File: config.mk
export PLATFORM = asap7
export DESIGN_NAME = disp_ctrl
export DESIGN_NICKNAME = d
export VERILOG_FILES = /design/src/rtl/disp_pkg.sv /design/src/rtl/disp_seg7_hex.sv /design/src/rtl/disp_ctrl.sv
export SDC_FILE = /design/constraint.sdc
export NUM_CORES = 1
export LEC_CHECK = 0
export ABC_AREA = 1
export BUFFER_PORTS_ARGS = -buffer_cell BUFx3_ASAP7_75t_R
export CAP_MARGIN = 5
export CORE_MARGIN = 1.5
export CORE_UTILIZATION = 53
export CORNER = TC
export DETAILED_ROUTE_END_ITERATION = 8
export GPL_TIMING_DRIVEN = 0
export PLACE_DENSITY = 0.76
export SYNTH_ARGS = -nofsm -noshare
export SYNTH_HDL_FRONTEND = slang
export SYNTH_HIERARCHICAL = 1
export SYNTH_MINIMUM_KEEP_SIZE = 0
export SYNTH_SLANG_ARGS = --single-unit
File: constraint.sdc
# times in ps, capacitances in fF
create_clock -name clock -period 330 [get_ports clock]
set_input_delay 0 -clock clock [delete_from_list [all_inputs] [get_ports clock]]
set_output_delay 0 -clock clock [all_outputs]
set_load 0.5 [all_outputs]
File: src/rtl/disp_pkg.sv
// Shared types and constants for the two-digit seven-segment display controller.
// Build option DISP_BLINK_EN adds the DARK_BLINK state and the blink phase counter.
package disp_pkg;

`ifdef DISP_BLINK_EN
  typedef enum logic [1:0] {
    ST_DARK_INIT  = 2'd0,
    ST_SHOW       = 2'd1,
    ST_DARK_BLINK = 2'd2
  } disp_state_t;
`else
  typedef enum logic [1:0] {
    ST_DARK_INIT = 2'd0,
    ST_SHOW      = 2'd1
  } disp_state_t;
`endif

  localparam logic ADDR_DATA = 1'b0;
  localparam logic ADDR_CTRL = 1'b1;

  localparam int CTRL_BLANK = 0;
  localparam int CTRL_BLINK = 1;
  localparam int CTRL_LZS   = 2;

  localparam logic [6:0] SEG_BLANK = 7'h7F;

  // Active-low gfedcba codes; leftmost entry is digit F, rightmost is digit 0.
  localparam logic [15:0][6:0] SEG_HEX = {
    7'h0E, 7'h06, 7'h21, 7'h46, 7'h03, 7'h08, 7'h10, 7'h00,
    7'h78, 7'h02, 7'h12, 7'h19, 7'h30, 7'h24, 7'h79, 7'h40
  };

endpackage

File: src/rtl/disp_seg7_hex.sv
// Combinational hex nibble to active-low seven-segment decoder.
module seg7_hex
  import disp_pkg::*;
(
  input  logic [3:0] i_nib,
  output logic [6:0] o_seg
);

  assign o_seg = SEG_HEX[i_nib];

endmodule

File: src/rtl/disp_ctrl.sv
// Two-digit hex display controller with DATA/CTRL registers and registered segment outputs.
// Define DISP_BLINK_EN to build the blink phase counter and DARK_BLINK state.
//
// state         | meaning
// ST_DARK_INIT  | blanked; waiting for a DATA write with BLANK=0
// ST_SHOW       | DATA shown as two hex digits (optional leading-zero suppress)
// ST_DARK_BLINK | dark half of the blink cycle (DISP_BLINK_EN only)
module disp_ctrl
  import disp_pkg::*;
#(
  parameter int WORD_W    = 8,
  parameter int BLINK_DIV = 16
)
(
  input  logic              clock,
  input  logic              n_reset,
  input  logic              wr,
  input  logic              addr,
  input  logic [WORD_W-1:0] data,
  output logic              wr_ack,
  output logic [6:0]        disp0,
  output logic [6:0]        disp1
);

  logic [7:0]  r_data;
  logic [2:0]  r_ctrl;
  logic        r_wr_ack;
  logic [6:0]  r_disp0;
  logic [6:0]  r_disp1;
  disp_state_t r_state;

  logic       w_wr_data;
  logic       w_wr_ctrl;
  logic       w_go_dark;
  logic [7:0] w_data_nxt;
  logic [2:0] w_ctrl_nxt;
  logic [6:0] w_seg_lo;
  logic [6:0] w_seg_hi;
  logic [6:0] w_show1;

`ifdef DISP_BLINK_EN
  localparam int              CNT_W  = $clog2(BLINK_DIV);
  localparam logic [CNT_W-1:0] CNT_TC = CNT_W'(BLINK_DIV - 1);
  logic [CNT_W-1:0] r_cnt;
`else
  logic w_unused_blink;
  assign w_unused_blink = w_ctrl_nxt[CTRL_BLINK] ^ (BLINK_DIV > 1);
`endif

  generate
    if (WORD_W > 8) begin : g_wide
      logic w_unused_hi;
      assign w_unused_hi = ^data[WORD_W-1:8];
    end
  endgenerate

  assign w_wr_data  = wr && (addr == ADDR_DATA);
  assign w_wr_ctrl  = wr && (addr == ADDR_CTRL);
  assign w_go_dark  = w_wr_ctrl && data[CTRL_BLANK];
  assign w_data_nxt = w_wr_data ? data[7:0] : r_data;
  assign w_ctrl_nxt = w_wr_ctrl ? data[2:0] : r_ctrl;

  // Decode the post-write values so a write shows up in the same edge's output update.
  seg7_hex u_seg_lo (.i_nib(w_data_nxt[3:0]), .o_seg(w_seg_lo));
  seg7_hex u_seg_hi (.i_nib(w_data_nxt[7:4]), .o_seg(w_seg_hi));

  assign w_show1 = (w_ctrl_nxt[CTRL_LZS] && (w_data_nxt[7:4] == 4'h0)) ? SEG_BLANK : w_seg_hi;

  always_ff @(posedge clock or negedge n_reset) begin
    if (!n_reset) begin
      r_data   <= '0;
      r_ctrl   <= '0;
      r_wr_ack <= 1'b0;
    end else begin
      r_data   <= w_data_nxt;
      r_ctrl   <= w_ctrl_nxt;
      r_wr_ack <= wr;
    end
  end

  always_ff @(posedge clock or negedge n_reset) begin
    if (!n_reset) begin
      r_state <= ST_DARK_INIT;
      r_disp0 <= SEG_BLANK;
      r_disp1 <= SEG_BLANK;
`ifdef DISP_BLINK_EN
      r_cnt   <= '0;
`endif
    end else if (w_go_dark) begin
      r_state <= ST_DARK_INIT;
      r_disp0 <= SEG_BLANK;
      r_disp1 <= SEG_BLANK;
`ifdef DISP_BLINK_EN
      r_cnt   <= '0;
`endif
    end else begin
      case (r_state)
        ST_DARK_INIT: begin
          if (w_wr_data && !r_ctrl[CTRL_BLANK]) begin
            r_state <= ST_SHOW;
            r_disp0 <= w_seg_lo;
            r_disp1 <= w_show1;
`ifdef DISP_BLINK_EN
            r_cnt   <= '0;
`endif
          end else begin
            r_disp0 <= SEG_BLANK;
            r_disp1 <= SEG_BLANK;
          end
        end
        ST_SHOW: begin
`ifdef DISP_BLINK_EN
          if (w_ctrl_nxt[CTRL_BLINK] && (r_cnt == CNT_TC)) begin
            r_state <= ST_DARK_BLINK;
            r_disp0 <= SEG_BLANK;
            r_disp1 <= SEG_BLANK;
            r_cnt   <= '0;
          end else begin
            r_disp0 <= w_seg_lo;
            r_disp1 <= w_show1;
            r_cnt   <= w_ctrl_nxt[CTRL_BLINK] ? r_cnt + CNT_W'(1) : '0;
          end
`else
          r_disp0 <= w_seg_lo;
          r_disp1 <= w_show1;
`endif
        end
`ifdef DISP_BLINK_EN
        ST_DARK_BLINK: begin
          // Dropping BLINK ends the dark phase immediately instead of waiting out the count.
          if (!w_ctrl_nxt[CTRL_BLINK] || (r_cnt == CNT_TC)) begin
            r_state <= ST_SHOW;
            r_disp0 <= w_seg_lo;
            r_disp1 <= w_show1;
            r_cnt   <= '0;
          end else begin
            r_disp0 <= SEG_BLANK;
            r_disp1 <= SEG_BLANK;
            r_cnt   <= r_cnt + CNT_W'(1);
          end
        end
`endif
        default: begin
          r_state <= ST_DARK_INIT;
          r_disp0 <= SEG_BLANK;
          r_disp1 <= SEG_BLANK;
        end
      endcase
    end
  end

  assign wr_ack = r_wr_ack;
  assign disp0  = r_disp0;
  assign disp1  = r_disp1;

endmodule

After elaboration in Yosys (flattened, before gate mapping)
Memories as Yosys holds them, arrays and structs flattened.
Cells that the tools add are included.
Word-level totals
  register bits after elaboration: 28
  word-level logic and storage cells: 38
  memories kept: 2
  input bits: 12
  memory bits (read-only): 224
  output and inout bits: 15
Operators by class
  eq/ne operators: 3
  bitwise logic cells: 1
  mux-type cells: 14
  reductions and logical operators: 9
  order comparisons: 2
Memories
  (name not given): words 16, bits a word 7, read ports 1, clocked after memory_dff 0, write ports 0, line disp_seg7_hex.sv:9  | assign o_seg = SEG_HEX[i_nib];
  (name not given): words 16, bits a word 7, read ports 1, clocked after memory_dff 0, write ports 0, line disp_seg7_hex.sv:9
Operator list (number)
  $mux 7: 7
  $pmux 7 s2: 2
  $lt 4x5->1 const B: 2
  $mux 8: 1
  $logic_and 1x1->1: 5
  $logic_not 4->1: 1
  $mux 2: 2
  $pmux 2 s2: 1
  $mux 3: 1
  $ne 3x3->1 const B: 1
  $eq 2x1->1 const B: 1
  $logic_not 2->1: 1
  $ne 2x2->1 const B: 1
  $reduce_and 2->1: 1
  $logic_not 1->1: 1
  $not 1->1: 1

Depth between registers and ports, before layout
Gate-level depths: netlist (run 1).
  word-level depth: 9
  depth in mapped cells: 14
  mapped depth without buffers: 12

Hierarchy
Netlist (run 1), hierarchy kept.
Modules (own cells, without submodules)
  disp_ctrl: instances 1, seq. area each 9.856 um^2, cells each 105, area each 17.525 um^2
  seg7_hex at u_seg_lo: instances 1, seq. area each 0.000 um^2, cells each 40, area each 4.505 um^2
  seg7_hex at u_seg_hi: instances 1, seq. area each 0.000 um^2, cells each 38, area each 4.403 um^2

Worst setup path before layout (run 1)
No wires, ideal clock.
  path kind: flip-flop to flip-flop
  from: reg r_data[5]
  to: reg r_disp1[5] (netlist: disp1[5])
  cell stages (with the launch flop): 11
  data required time: 302.6 ps
  slack: 79.9 ps
  path buffers: 1
  arrival time: 222.7 ps
  setup time: 27.4 ps
  period minus slack after synthesis: 250.1 ps
  cells stage by stage: DFFASRHQNx1 -> NAND2x1 -> OAI21x1 -> INVx1 -> BUFx12f -> INVx4 -> NAND2x2 -> XOR2x1 -> AND2x2 -> AOI21x1 -> OAI21x1
Between the ends
  longest elaborated chain between the ends: 7
  elaborated cells on any way between the ends: 9
  those cells by class: 6 x mux; 2 x reduce/logical; 1 x memory
Ends and longest elaborated chain
  start: declaration: line disp_ctrl.sv:25  | logic [7:0] r_data;
  start signal: assignment: line disp_ctrl.sv:75  | r_data <= w_data_nxt;
  $mux 8 (*): line disp_ctrl.sv:60  | assign w_data_nxt = w_wr_data ? data[7:0] : r_data;
  named net w_data_nxt[5]: line disp_ctrl.sv:35  | logic [7:0] w_data_nxt;
  $mem_v2 16x7 (*)
  $mux 7 (implied by the code) (*): line disp_seg7_hex.sv:9
  named net w_seg_hi[5]: line disp_ctrl.sv:38  | logic [6:0] w_seg_hi;
  $mux 7 (*): line disp_ctrl.sv:67  | assign w_show1 = (w_ctrl_nxt[CTRL_LZS] && (w_data_nxt[7:4] == 4'h0)) ? SEG_BLANK : w_seg_hi;
  $mux 7: line disp_ctrl.sv:99  | if (w_wr_data && !r_ctrl[CTRL_BLANK]) begin
  $pmux 7 s2 (*): line disp_ctrl.sv:97  | case (r_state)
  $mux 7 (*): line disp_ctrl.sv:89  | end else if (w_go_dark) begin
  end signal: assignment: line disp_ctrl.sv:102  | r_disp1 <= w_show1;
  end signal: assignment: line disp_ctrl.sv:125  | r_disp1 <= w_show1;
  end: declaration: line disp_ctrl.sv:29  | logic [6:0] r_disp1;
The timed path passes the listed nets; every way through them passes the cells marked *. The select of a mux whose other input is x is not followed.
A chain may end at the register's enable or synchronous reset.

Worst setup path in the final report (run 1)
  from: in wr
  to: reg r_disp1[2] (netlist: disp1[2])
Between the ends
  longest elaborated chain between the ends: 8
  elaborated cells on any way between the ends: 14
  those cells by class: 7 x mux; 6 x reduce/logical; 1 x memory
Ends and longest elaborated chain
  start: declaration: line disp_ctrl.sv:17  | input logic wr,
  $logic_and 1x1->1 (*): line disp_ctrl.sv:57  | assign w_wr_data = wr && (addr == ADDR_DATA);
  $mux 8 (*): line disp_ctrl.sv:60
  named net w_data_nxt[7]: line disp_ctrl.sv:35
  $mem_v2 16x7 (*)
  $mux 7 (implied by the code) (*): line disp_seg7_hex.sv:9
  named net w_seg_hi[2]: line disp_ctrl.sv:38
  $mux 7 (*): line disp_ctrl.sv:67
  $mux 7: line disp_ctrl.sv:99
  $pmux 7 s2 (*): line disp_ctrl.sv:97
  $mux 7 (*): line disp_ctrl.sv:89
Marks and branches as above.

==> results of run 1 <==
-- critical path, delay by kind of cell --
kind | cells | cell delay [ps]
buf+inv | 9 | 202
simple gates | 3 | 74
compound gates | 3 | 39
-- sequential cells by signal, indices dropped and copies added (netlist names) --
signal	cells
r_state	1
disp1	7
r_ctrl	2
disp0	7
wr_ack	1
r_data	8
-- layout make-up --
type,count,area (sq um),share of cell area (%)
well taps,50,1.46,4.34
repair buffers,55,4.37,13.0
clock buffers,3,0.219,0.651
tie cells,26,1.14,3.39
multi-input cells,113,12.4,36.9
inverters,30,1.72,5.12
flip-flops and latches,26,9.86,29.4
plain buffers,13,2.42,7.21
-- power groups by stage --
stage / registers [mW] / logic [mW] / clock network (mW)
4_1_cts: 0.122 / 0.175 / 0.0360
3_3_place_gp: 0.125 / 0.166 / 0
3_5_place_dp: 0.125 / 0.167 / 0
5_1_grt: 0.123 / 0.183 / 0.0381
6_report: 0.122 / 0.173 / 0.0351
2_1_floorplan: 0.125 / 0.130 / 0
-- cells by family after synthesis --
| group | Yosys count | synth area share (%) |
|---|---|---|
| compound gates | 55 | 22.3 |
| xor+xnor | 4 | 2.54 |
| buf+inv | 43 | 15.7 |
| flops | 26 | 37.3 |
| other cells | 1 | 0.165 |
| simple gates | 54 | 22.1 |
-- metal layers --
layer	part of all wire (%)	track usage [%]	wire, um
M6	0	0	0
M5	2.1	1.25	8
M4	7.1	1.53	27
M3	50	10.5	190
M7	0	0	0
M2	40	11.8	154
-- cell usage after synthesis, drive strengths merged --
cell type   n  area, sq um
INV        30         1.72
NOR3        3        0.481
NAND2      28         2.80
AND3        2        0.175
NOR2       11         1.02
AO21       16         1.40
OA21        6        0.612
BUF        13         2.42
AOI21      13         1.52
DFFASRHQN  26         9.86
OR3         2        0.175
OAI22       1        0.146
TIEHI       1       0.0437
NAND3       4        0.773
XNOR2       1        0.160
AND2        4        0.408
XOR2        3        0.510
OAI21      19         2.22
-- metrics by stage --
stage	instances	cell area, sq um	total power [mW]	hold WS, ps	setup slack, ps
final	316	33.6	0.330	2.72	40.1
after global routing	316	33.6	0.344	1.60	28.4
after floorplan	208	27.5	0.254	-26.7	79.9
after global placement	283	31.2	0.291	7.45	52.9
after CTS	316	33.6	0.333	1.29	41.4
after detailed placement	283	31.2	0.292	7.44	50.8
-- path summary, 6_finish.rpt --
path	from	to	slack (ps)	cells after the start
min in group asynchronous	n_reset	r_data[3]$_DFF_PN0_	7	4
max	wr	disp1[2]$_DFF_PN1_	40	15
min reg2reg	r_data[3]$_DFF_PN0_	r_data[3]$_DFF_PN0_	67	2
min	data[3]	r_data[3]$_DFF_PN0_	3	4
max in group asynchronous	n_reset	disp1[1]$_DFF_PN1_	250	4
max reg2reg	r_data[7]$_DFF_PN0_	disp1[2]$_DFF_PN1_	49	9
==> results.py, run 1 <==
metrics = {
    "run_status": {
        "outcome": "complete, no violations",
    },
    "timing": {
        "drv_slew": 0,
        "setup_violations": 0,
        "setup-tns-final_ps": 0,
        "relSlewSlack_pct": 57.6,
        "worst_pin_slew_ps": 136,
        "period_share_pct": 87.8,
        "skew_ps": 4.04,
        "rsz0062_at_grt": "no",
        "fin_crit_ps": 290,
        "hold_violations": 0,
        "fmax_ghz": 3.45,
    },
    "floorplan": {
        "initial_core_util_pct": 55.8,
        "pin_count": 27,
        "fp.dieW_um": 10.1,
        "die_h_um": 10.1,
        "rows": 25,
        "coreArea_sq_um": 47.4,
        "dieArea_sq_um": 101,
    },
    "job": {
        "maxCapViolCount": 0,
    },
    "logic_synthesis": {
        "syn_inst": 183,
        "synth_area_per_cell_sq_um": 0.144,
        "ys_ff_latch": 26,
        "syn_area_sq_um": 26.4,
        "synth_cell_types": 30,
        "ys_warn_count": 34,
        "ys_seq_area_share_pct": 37.3,
    },
    "clock_network": {
        "clk_path_buf_depth": 2,
        "cts_setup_buffers": 0,
        "cts_tree": "done",
        "cts_resized": 0,
        "cts_buffers": 3,
        "cts_hold_buf": 30,
        "h-tree-depth": 1,
        "clockRootBuffer": "BUFx2",
        "cts_sinks": 26,
        "insertion_delay_ps": 49,
        "clk_pin_slew_ps": 40,
    },
    "final_layout": {
        "layout_commonest_cell": "BUFx2",
        "drive_gt1_share_pct": 37.6,
        "area_growth_pct": 27.0,
        "diodes": 0,
        "fill_cells": 251,
        "final_cell_mix": "BUFx2 (33), BUFx3 (26), DFFASRHQNx1 (26), TIEHIx1 (26), NAND2x1 (22)",
        "post-route-util_pct": 70.9,
        "fin_nets": 280,
    },
    "worst_setup_path": {
        "crit_chain": "BUFx2 > BUFx2 > BUFx2 > BUFx3 > BUFx12f > NAND2x2 > BUFx12f > OAI21x1 > BUFx2 > INVx1 > INVx2 > OR3x1 > NAND2x1 > AOI21x1 > OAI21x1",
        "cp_slowest_cell": "OR3x1",
        "cp_common_cell": "BUFx2",
        "cp-end-kind": "flop",
        "slowest_delay_ps": 37,
        "critPathKind": "in -> reg",
        "crit_required_ps": 360,
        "crit_fanout": 10,
        "arrival_ps": 320,
        "start_kind": "input port",
    },
    "power_and_ir_drop": {
        "p_seq_share_pct": 36.9,
        "p_int_uw": 211,
        "swShare_pct": 36.2,
        "clock_power_share_pct": 10.6,
        "power_frac_comb_pct": 52.5,
        "p_leak_nw": 24.4,
        "p_per_area_nw_per_um2": 9830,
        "ir_worst_vdd_uv": 2510,
        "switching_power_uw": 119,
    },
    "worst_hold_path": {
        "hold_path_class": "in -> reg",
    },
    "global_routing": {
        "grt_usage_pct": 5.18,
        "grt_max_degree": 27,
        "grt_pass1_wl_um": 698,
        "grt-ovfl-total": 0,
        "grt_pass1_vias": 1603,
    },
    "route": {
        "drtAntennaViolNets": 0,
        "routed_wl_um": 381,
        "wire_per_inst_um": 1.21,
        "drt_iter0_markers": 32,
        "num_vias": 1634,
        "first_pass_iters": 2,
        "drc": 0,
        "viasPerCell": 5.17,
    },
    "place": {
        "place_congestion": 0.496,
        "port_buffers": 25,
        "dp_hpwl_um": 296,
    },
}
Note: power is estimated with default switching activity, not from simulation.
==> run 2: changes to the inputs <==
CORE_MARGIN = unset   (was 1.5)
CTS_BUF_LIST = BUFx8_ASAP7_75t_R BUFx16f_ASAP7_75t_R   (was unset)
==> run 2 against run 1 <==
Net effect: the run now ends with negative hold slack unresolved; hold slack lost 4.3 ps; final cell count fell by 2.2%; clock power is 75% higher; routed wire length is 8.7% lower; clock-buffer cell count unchanged; critical path depth decreased by 5; via count down 1.2%; setup slack improved by 21 ps; combinational power is essentially flat; largest cell class unchanged.
==> results.py, run 2 (synthesized netlist as in run 1, its figures left out) <==
metrics = {
    "worst_setup_path": {
        "crit_chain": "OAI21x1 > OAI21x1 > BUFx2 > INVx1 > BUFx6f > AND3x1 > OAI21x1 > NAND2x2 > AOI21x1 > OAI21x1",
        "crit_required_ps": 358,
        "crit_fanout": 8,
        "critPathKind": "reg -> reg",
        "slowest_delay_ps": 63,
        "critPathTopFamily": "compound AO/OA/AOI/OAI gates",
        "start_kind": "flop",
        "cp-end-kind": "flop",
        "worst-path-buf-inv": 3,
        "arrival_ps": 296,
        "cp_slowest_cell": "DFFASRHQNx1",
        "cp_common_cell": "OAI21x1",
    },
    "final_layout": {
        "diodes": 0,
        "finalNonFillerCells": 309,
        "largest_reg_flops": 8,
        "drive_gt1_share_pct": 35.9,
        "fin_nets": 272,
        "stdcell_area_sq_um": 33.4,
        "largest_register": "r_data",
        "area_growth_pct": 26.3,
        "final_cell_mix": "BUFx3 (26), DFFASRHQNx1 (26), TIEHIx1 (26)",
    },
    "global_routing": {
        "grt_pass1_wl_um": 641,
        "grt-ovfl-total": 0,
        "grt_pass1_vias": 1575,
        "grt_usage_pct": 5.97,
        "grt_max_degree": 27,
    },
    "place": {
        "dp_hpwl_um": 279,
        "place_congestion": 0.497,
        "placed_area_sq_um": 31.2,
        "dp.cells": 283,
        "port_buffers": 25,
    },
    "timing": {
        "setup-tns-final_ps": 0,
        "fin_crit_ps": 269,
        "skew_ps": 2.46,
        "period_share_pct": 81.4,
        "worst_pin_slew_ps": 136,
        "fmax_ghz": 3.72,
        "drv_slew": 0,
        "relSlewSlack_pct": 57.6,
        "setup_violations": 0,
        "hold_violations": 3,
        "whs_ps": -1.60,
        "rsz0062_at_grt": "no",
    },
    "clock_network": {
        "cts_setup_buffers": 0,
        "clk_path_buf_depth": 2,
        "cts_resized": 0,
        "cts_buffers": 3,
        "h-tree-depth": 1,
        "cts_tree": "done",
        "cts_sinks": 26,
        "insertion_delay_ps": 46,
        "clockRootBuffer": "BUFx8",
        "clk_pin_slew_ps": 18,
    },
    "floorplan": {
        "initial_core_util_pct": 55.8,
        "rows": 25,
        "die_h_um": 9.06,
        "dieArea_sq_um": 82.1,
        "pin_count": 27,
        "coreArea_sq_um": 47.4,
        "fp.dieW_um": 9.06,
    },
    "worst_hold_path": {
        "hold_path_class": "in -> async",
    },
    "run_status": {
        "outcome": "complete, but fails checks",
        "violations": "negative hold slack",
    },
    "route": {
        "drc": 0,
        "m4_length_um": 27,
        "drt_iter0_markers": 25,
        "wl_m3_um": 175,
        "routed_wl_um": 348,
        "num_vias": 1615,
        "first_pass_iters": 2,
        "viasPerCell": 5.23,
        "wire_per_inst_um": 1.13,
        "wl_m2_um": 138,
        "drtAntennaViolNets": 0,
    },
    "power_and_ir_drop": {
        "ir_worst_vdd_uv": 2630,
        "p_leak_nw": 24.4,
        "p_per_area_nw_per_um2": 10600,
    },
    "job": {
        "maxCapViolCount": 0,
    },
}
==> run 2: path summary, 6_finish.rpt <==
| kind | slack [ps] | start | to | cells past startpoint |
|---|---|---|---|---|
| min reg2reg | 68 | r_data[3]$_DFF_PN0_ | r_data[3]$_DFF_PN0_ | 2 |
| min | -2 | n_reset | r_data[3]$_DFF_PN0_ | 3 |
| min in group clock | 3 | addr | r_data[7]$_DFF_PN0_ | 4 |
| max in group asynchronous | 260 | n_reset | disp1[1]$_DFF_PN1_ | 3 |
| max | 61 | r_data[4]$_DFF_PN0_ | disp1[3]$_DFF_PN1_ | 10 |
| max reg2reg | 61 | r_data[4]$_DFF_PN0_ | disp1[3]$_DFF_PN1_ | 10 |
==> run 2: layer usage <==
metal	vias up	GRT usage, %	share of wire (%)
M7	-	0	0
M6	0	0	0
M2	868	13.1	40
M1	694	-	-
M4	9	2.17	7.8
M5	0	1.52	1.7
M3	44	12.3	50
==> run 2: what timing repair did <==
action	4_1_cts	5_1_grt
hold endpoints to repair	42	0
endpoints found under the setup margin	0	0
hold buffers	22	0
==> run 2: metrics by stage <==
step           utilization [%]  setup slack (ps)  power, mW
6_report                  70.4              61.4      0.355
5_1_grt                   70.4              51.2      0.369
4_1_cts                   70.4              60.3      0.357
3_5_place_dp              65.8              50.9      0.292
3_3_place_gp              65.8              51.8      0.290
2_1_floorplan                -              79.9      0.254
==> run 2: area by class of cell <==
cell class                 count  area (sq um)
buffer                        13          2.42
clock buffer                   3         0.525
clock inverter                 1        0.0729
fill                         258          14.0
inverter                      30          1.72
multi-input combinational    113          12.4
sequential                    26          9.86
tap                           50          1.46
tie                           26          1.14
timing repair buffer          47          3.79
==> run 2: power breakdown <==
| part | leakage (nW) | total (mW) | internal [mW] | switching (mW) |
|---|---|---|---|---|
| sequential | 4.92 | 0.123 | 0.116 | 0.00748 |
| clock | 0.793 | 0.0613 | 0.0324 | 0.0290 |
| combinational | 18.7 | 0.170 | 0.0847 | 0.0855 |
==> run 2: worst min-delay path: cells and delay by family <==
family	cells	cell delay [ps]
buffers and inverters	3	83
==> run 3: changes to the inputs <==
clock period = 260 ps   (was 330 ps; I/O delays follow)
==> run 3 against run 2 <==
Net effect: the run still ends with negative hold slack unresolved; combinational power up 28%; clock-buffer cell count unchanged; critical path depth shrank 1; routed wire length shrank 1.1%; power increased by 27%; non-clock buffer count rose by 1; setup slack got worse by 53 ps; die area unchanged; largest cell class unchanged.
==> results.py, run 3 (synthesized netlist as in run 1, its figures left out) <==
metrics = {
    "final_layout": {
        "largest_register": "r_data",
        "area_growth_pct": 26.7,
        "fin_nets": 273,
        "final_cell_mix": "BUFx3 (26), DFFASRHQNx1 (26), TIEHIx1 (26)",
        "largest_reg_flops": 8,
        "diodes": 0,
        "drive_gt1_share_pct": 37.3,
    },
    "floorplan": {
        "coreArea_sq_um": 47.4,
        "initial_core_util_pct": 55.8,
        "dieArea_sq_um": 82.1,
        "fp.dieW_um": 9.06,
        "pin_count": 27,
        "rows": 25,
        "die_h_um": 9.06,
    },
    "clock_network": {
        "cts_sinks": 26,
        "cts_tree": "done",
        "h-tree-depth": 1,
        "clockRootBuffer": "BUFx8",
        "cts_buffers": 3,
        "clk_pin_slew_ps": 18,
        "clk_path_buf_depth": 2,
        "insertion_delay_ps": 46,
    },
    "timing": {
        "fmax_ghz": 3.97,
        "hold_violations": 4,
        "rsz0062_at_grt": "no",
        "worst_pin_slew_ps": 135,
        "drv_slew": 0,
        "relSlewSlack_pct": 57.7,
        "fin_ws_ps": 8.38,
        "setup-tns-final_ps": 0,
        "setup_violations": 0,
        "whs_ps": -1.69,
        "fin_crit_ps": 252,
        "skew_ps": 2.42,
        "period_share_pct": 96.8,
    },
    "power_and_ir_drop": {
        "p_per_area_nw_per_um2": 13500,
        "clock_power_share_pct": 17.3,
        "ir_worst_vdd_uv": 3400,
        "p_int_uw": 296,
        "switching_power_uw": 155,
        "power_frac_comb_pct": 48.1,
        "swShare_pct": 34.5,
        "p_leak_nw": 24.6,
        "p_seq_share_pct": 34.6,
    },
    "route": {
        "drtAntennaViolNets": 0,
        "wire_per_inst_um": 1.11,
        "drt_iter0_markers": 28,
        "first_pass_iters": 2,
        "viasPerCell": 5.20,
        "routed_wl_um": 344,
        "num_vias": 1613,
        "drc": 0,
    },
    "global_routing": {
        "grt_pass1_vias": 1568,
        "grt-ovfl-total": 0,
        "grt_usage_pct": 5.89,
        "grt_pass1_wl_um": 633,
        "grt_max_degree": 27,
    },
    "worst_setup_path": {
        "cp_slowest_cell": "DFFASRHQNx1",
        "cp-end-kind": "flop",
        "start_kind": "flop",
        "crit_path_start": "r_data[6]$_DFF_PN0_",
        "crit_fanout": 8,
        "slowest_delay_ps": 59,
        "crit_required_ps": 288,
        "critPathKind": "reg -> reg",
        "cp_common_cell": "OAI21x1",
        "arrival_ps": 279,
        "crit_chain": "NAND2x1 > OAI21x1 > INVx1 > BUFx6f > AND3x1 > OAI21x1 > NAND2x2 > AOI21x1 > OAI21x1",
        "reg2reg_from": "r_data[6]$_DFF_PN0_",
        "r2r_cells": 9,
    },
    "run_status": {
        "violations": "negative hold slack",
        "outcome": "complete, but fails checks",
    },
    "place": {
        "port_buffers": 25,
        "pre_cts_ws_ps": -19.1,
        "place_congestion": 0.497,
        "dp_hpwl_um": 279,
    },
    "job": {
        "maxCapViolCount": 0,
    },
    "worst_hold_path": {
        "hold_path_class": "in -> async",
    },
}
## run 3: cell types whose count changed in the layout (fill, tap and decap cells not counted)
cell,change
INVx1,-3
INVx2,+3
BUFx2,+1
## run 3: cell type report
type	count	area [sq um]
well taps	50	1.46
clock buffers	3	0.525
flip-flops and latches	26	9.86
repair buffers	48	3.86
multi-input cells	113	12.4
plain buffers	13	2.42
inverters	30	1.76
tie cells	26	1.14
fillers	254	13.9
clock inverters	1	0.0729
## run 3: per-stage QoR
stage,utilization [%],hold WS [ps],cell area (sq um),instances,power [mW]
final,70.7,-1.69,33.5,310,0.451
after global routing,70.7,0.438,33.5,310,0.469
after CTS,70.4,1.16,33.4,309,0.454
after detailed placement,65.8,7.42,31.2,283,0.370
after global placement,65.8,7.35,31.2,283,0.368
after floorplan,-,-26.7,27.5,208,0.323
## run 3: critical path, delay by kind of cell, from the launching register on
| family | cells | cell delay (ps) |
|---|---|---|
| simple gates | 3 | 70 |
| flops | 1 | 59 |
| compound gates | 4 | 57 |
| buf+inv | 2 | 46 |
## run 3: final timing paths
check	endpoint	slack, ps
min in group clock	r_data[5]$_DFF_PN0_	-0.2
max in group asynchronous	disp1[1]$_DFF_PN1_	190
max	disp1[3]$_DFF_PN1_	8
min reg2reg	r_data[3]$_DFF_PN0_	68
min	r_data[3]$_DFF_PN0_	-2
max reg2reg	disp1[3]$_DFF_PN1_	8
## run 3: power by group through the flow
stage                     Combinational [mW]  Clock (mW)  Sequential, mW
after floorplan                        0.165           0           0.158
after global placement                 0.210           0           0.159
after detailed placement               0.211           0           0.159
after CTS                              0.218      0.0795           0.156
after global routing                   0.228      0.0830           0.157
final                                  0.217      0.0781           0.156
## run 3: per-layer routing
metal	global-route usage, %	wire length, um	part of all wire, %
M7	0	0	0
M6	0	0	0
M5	1.52	6	1.7
M4	2.22	29	8.4
M3	11.9	171	50
M2	13.1	136	40
## run 3: what timing repair did
| item | CTS | global route |
|---|---|---|
| hold buffers | 22 | 1 |
| hold endpoints to repair | 42 | 1 |
| endpoints found under the setup margin | 0 | 6 |
| setup buffers | 0 | 0 |
| gates resized for setup | 0 | 3 |
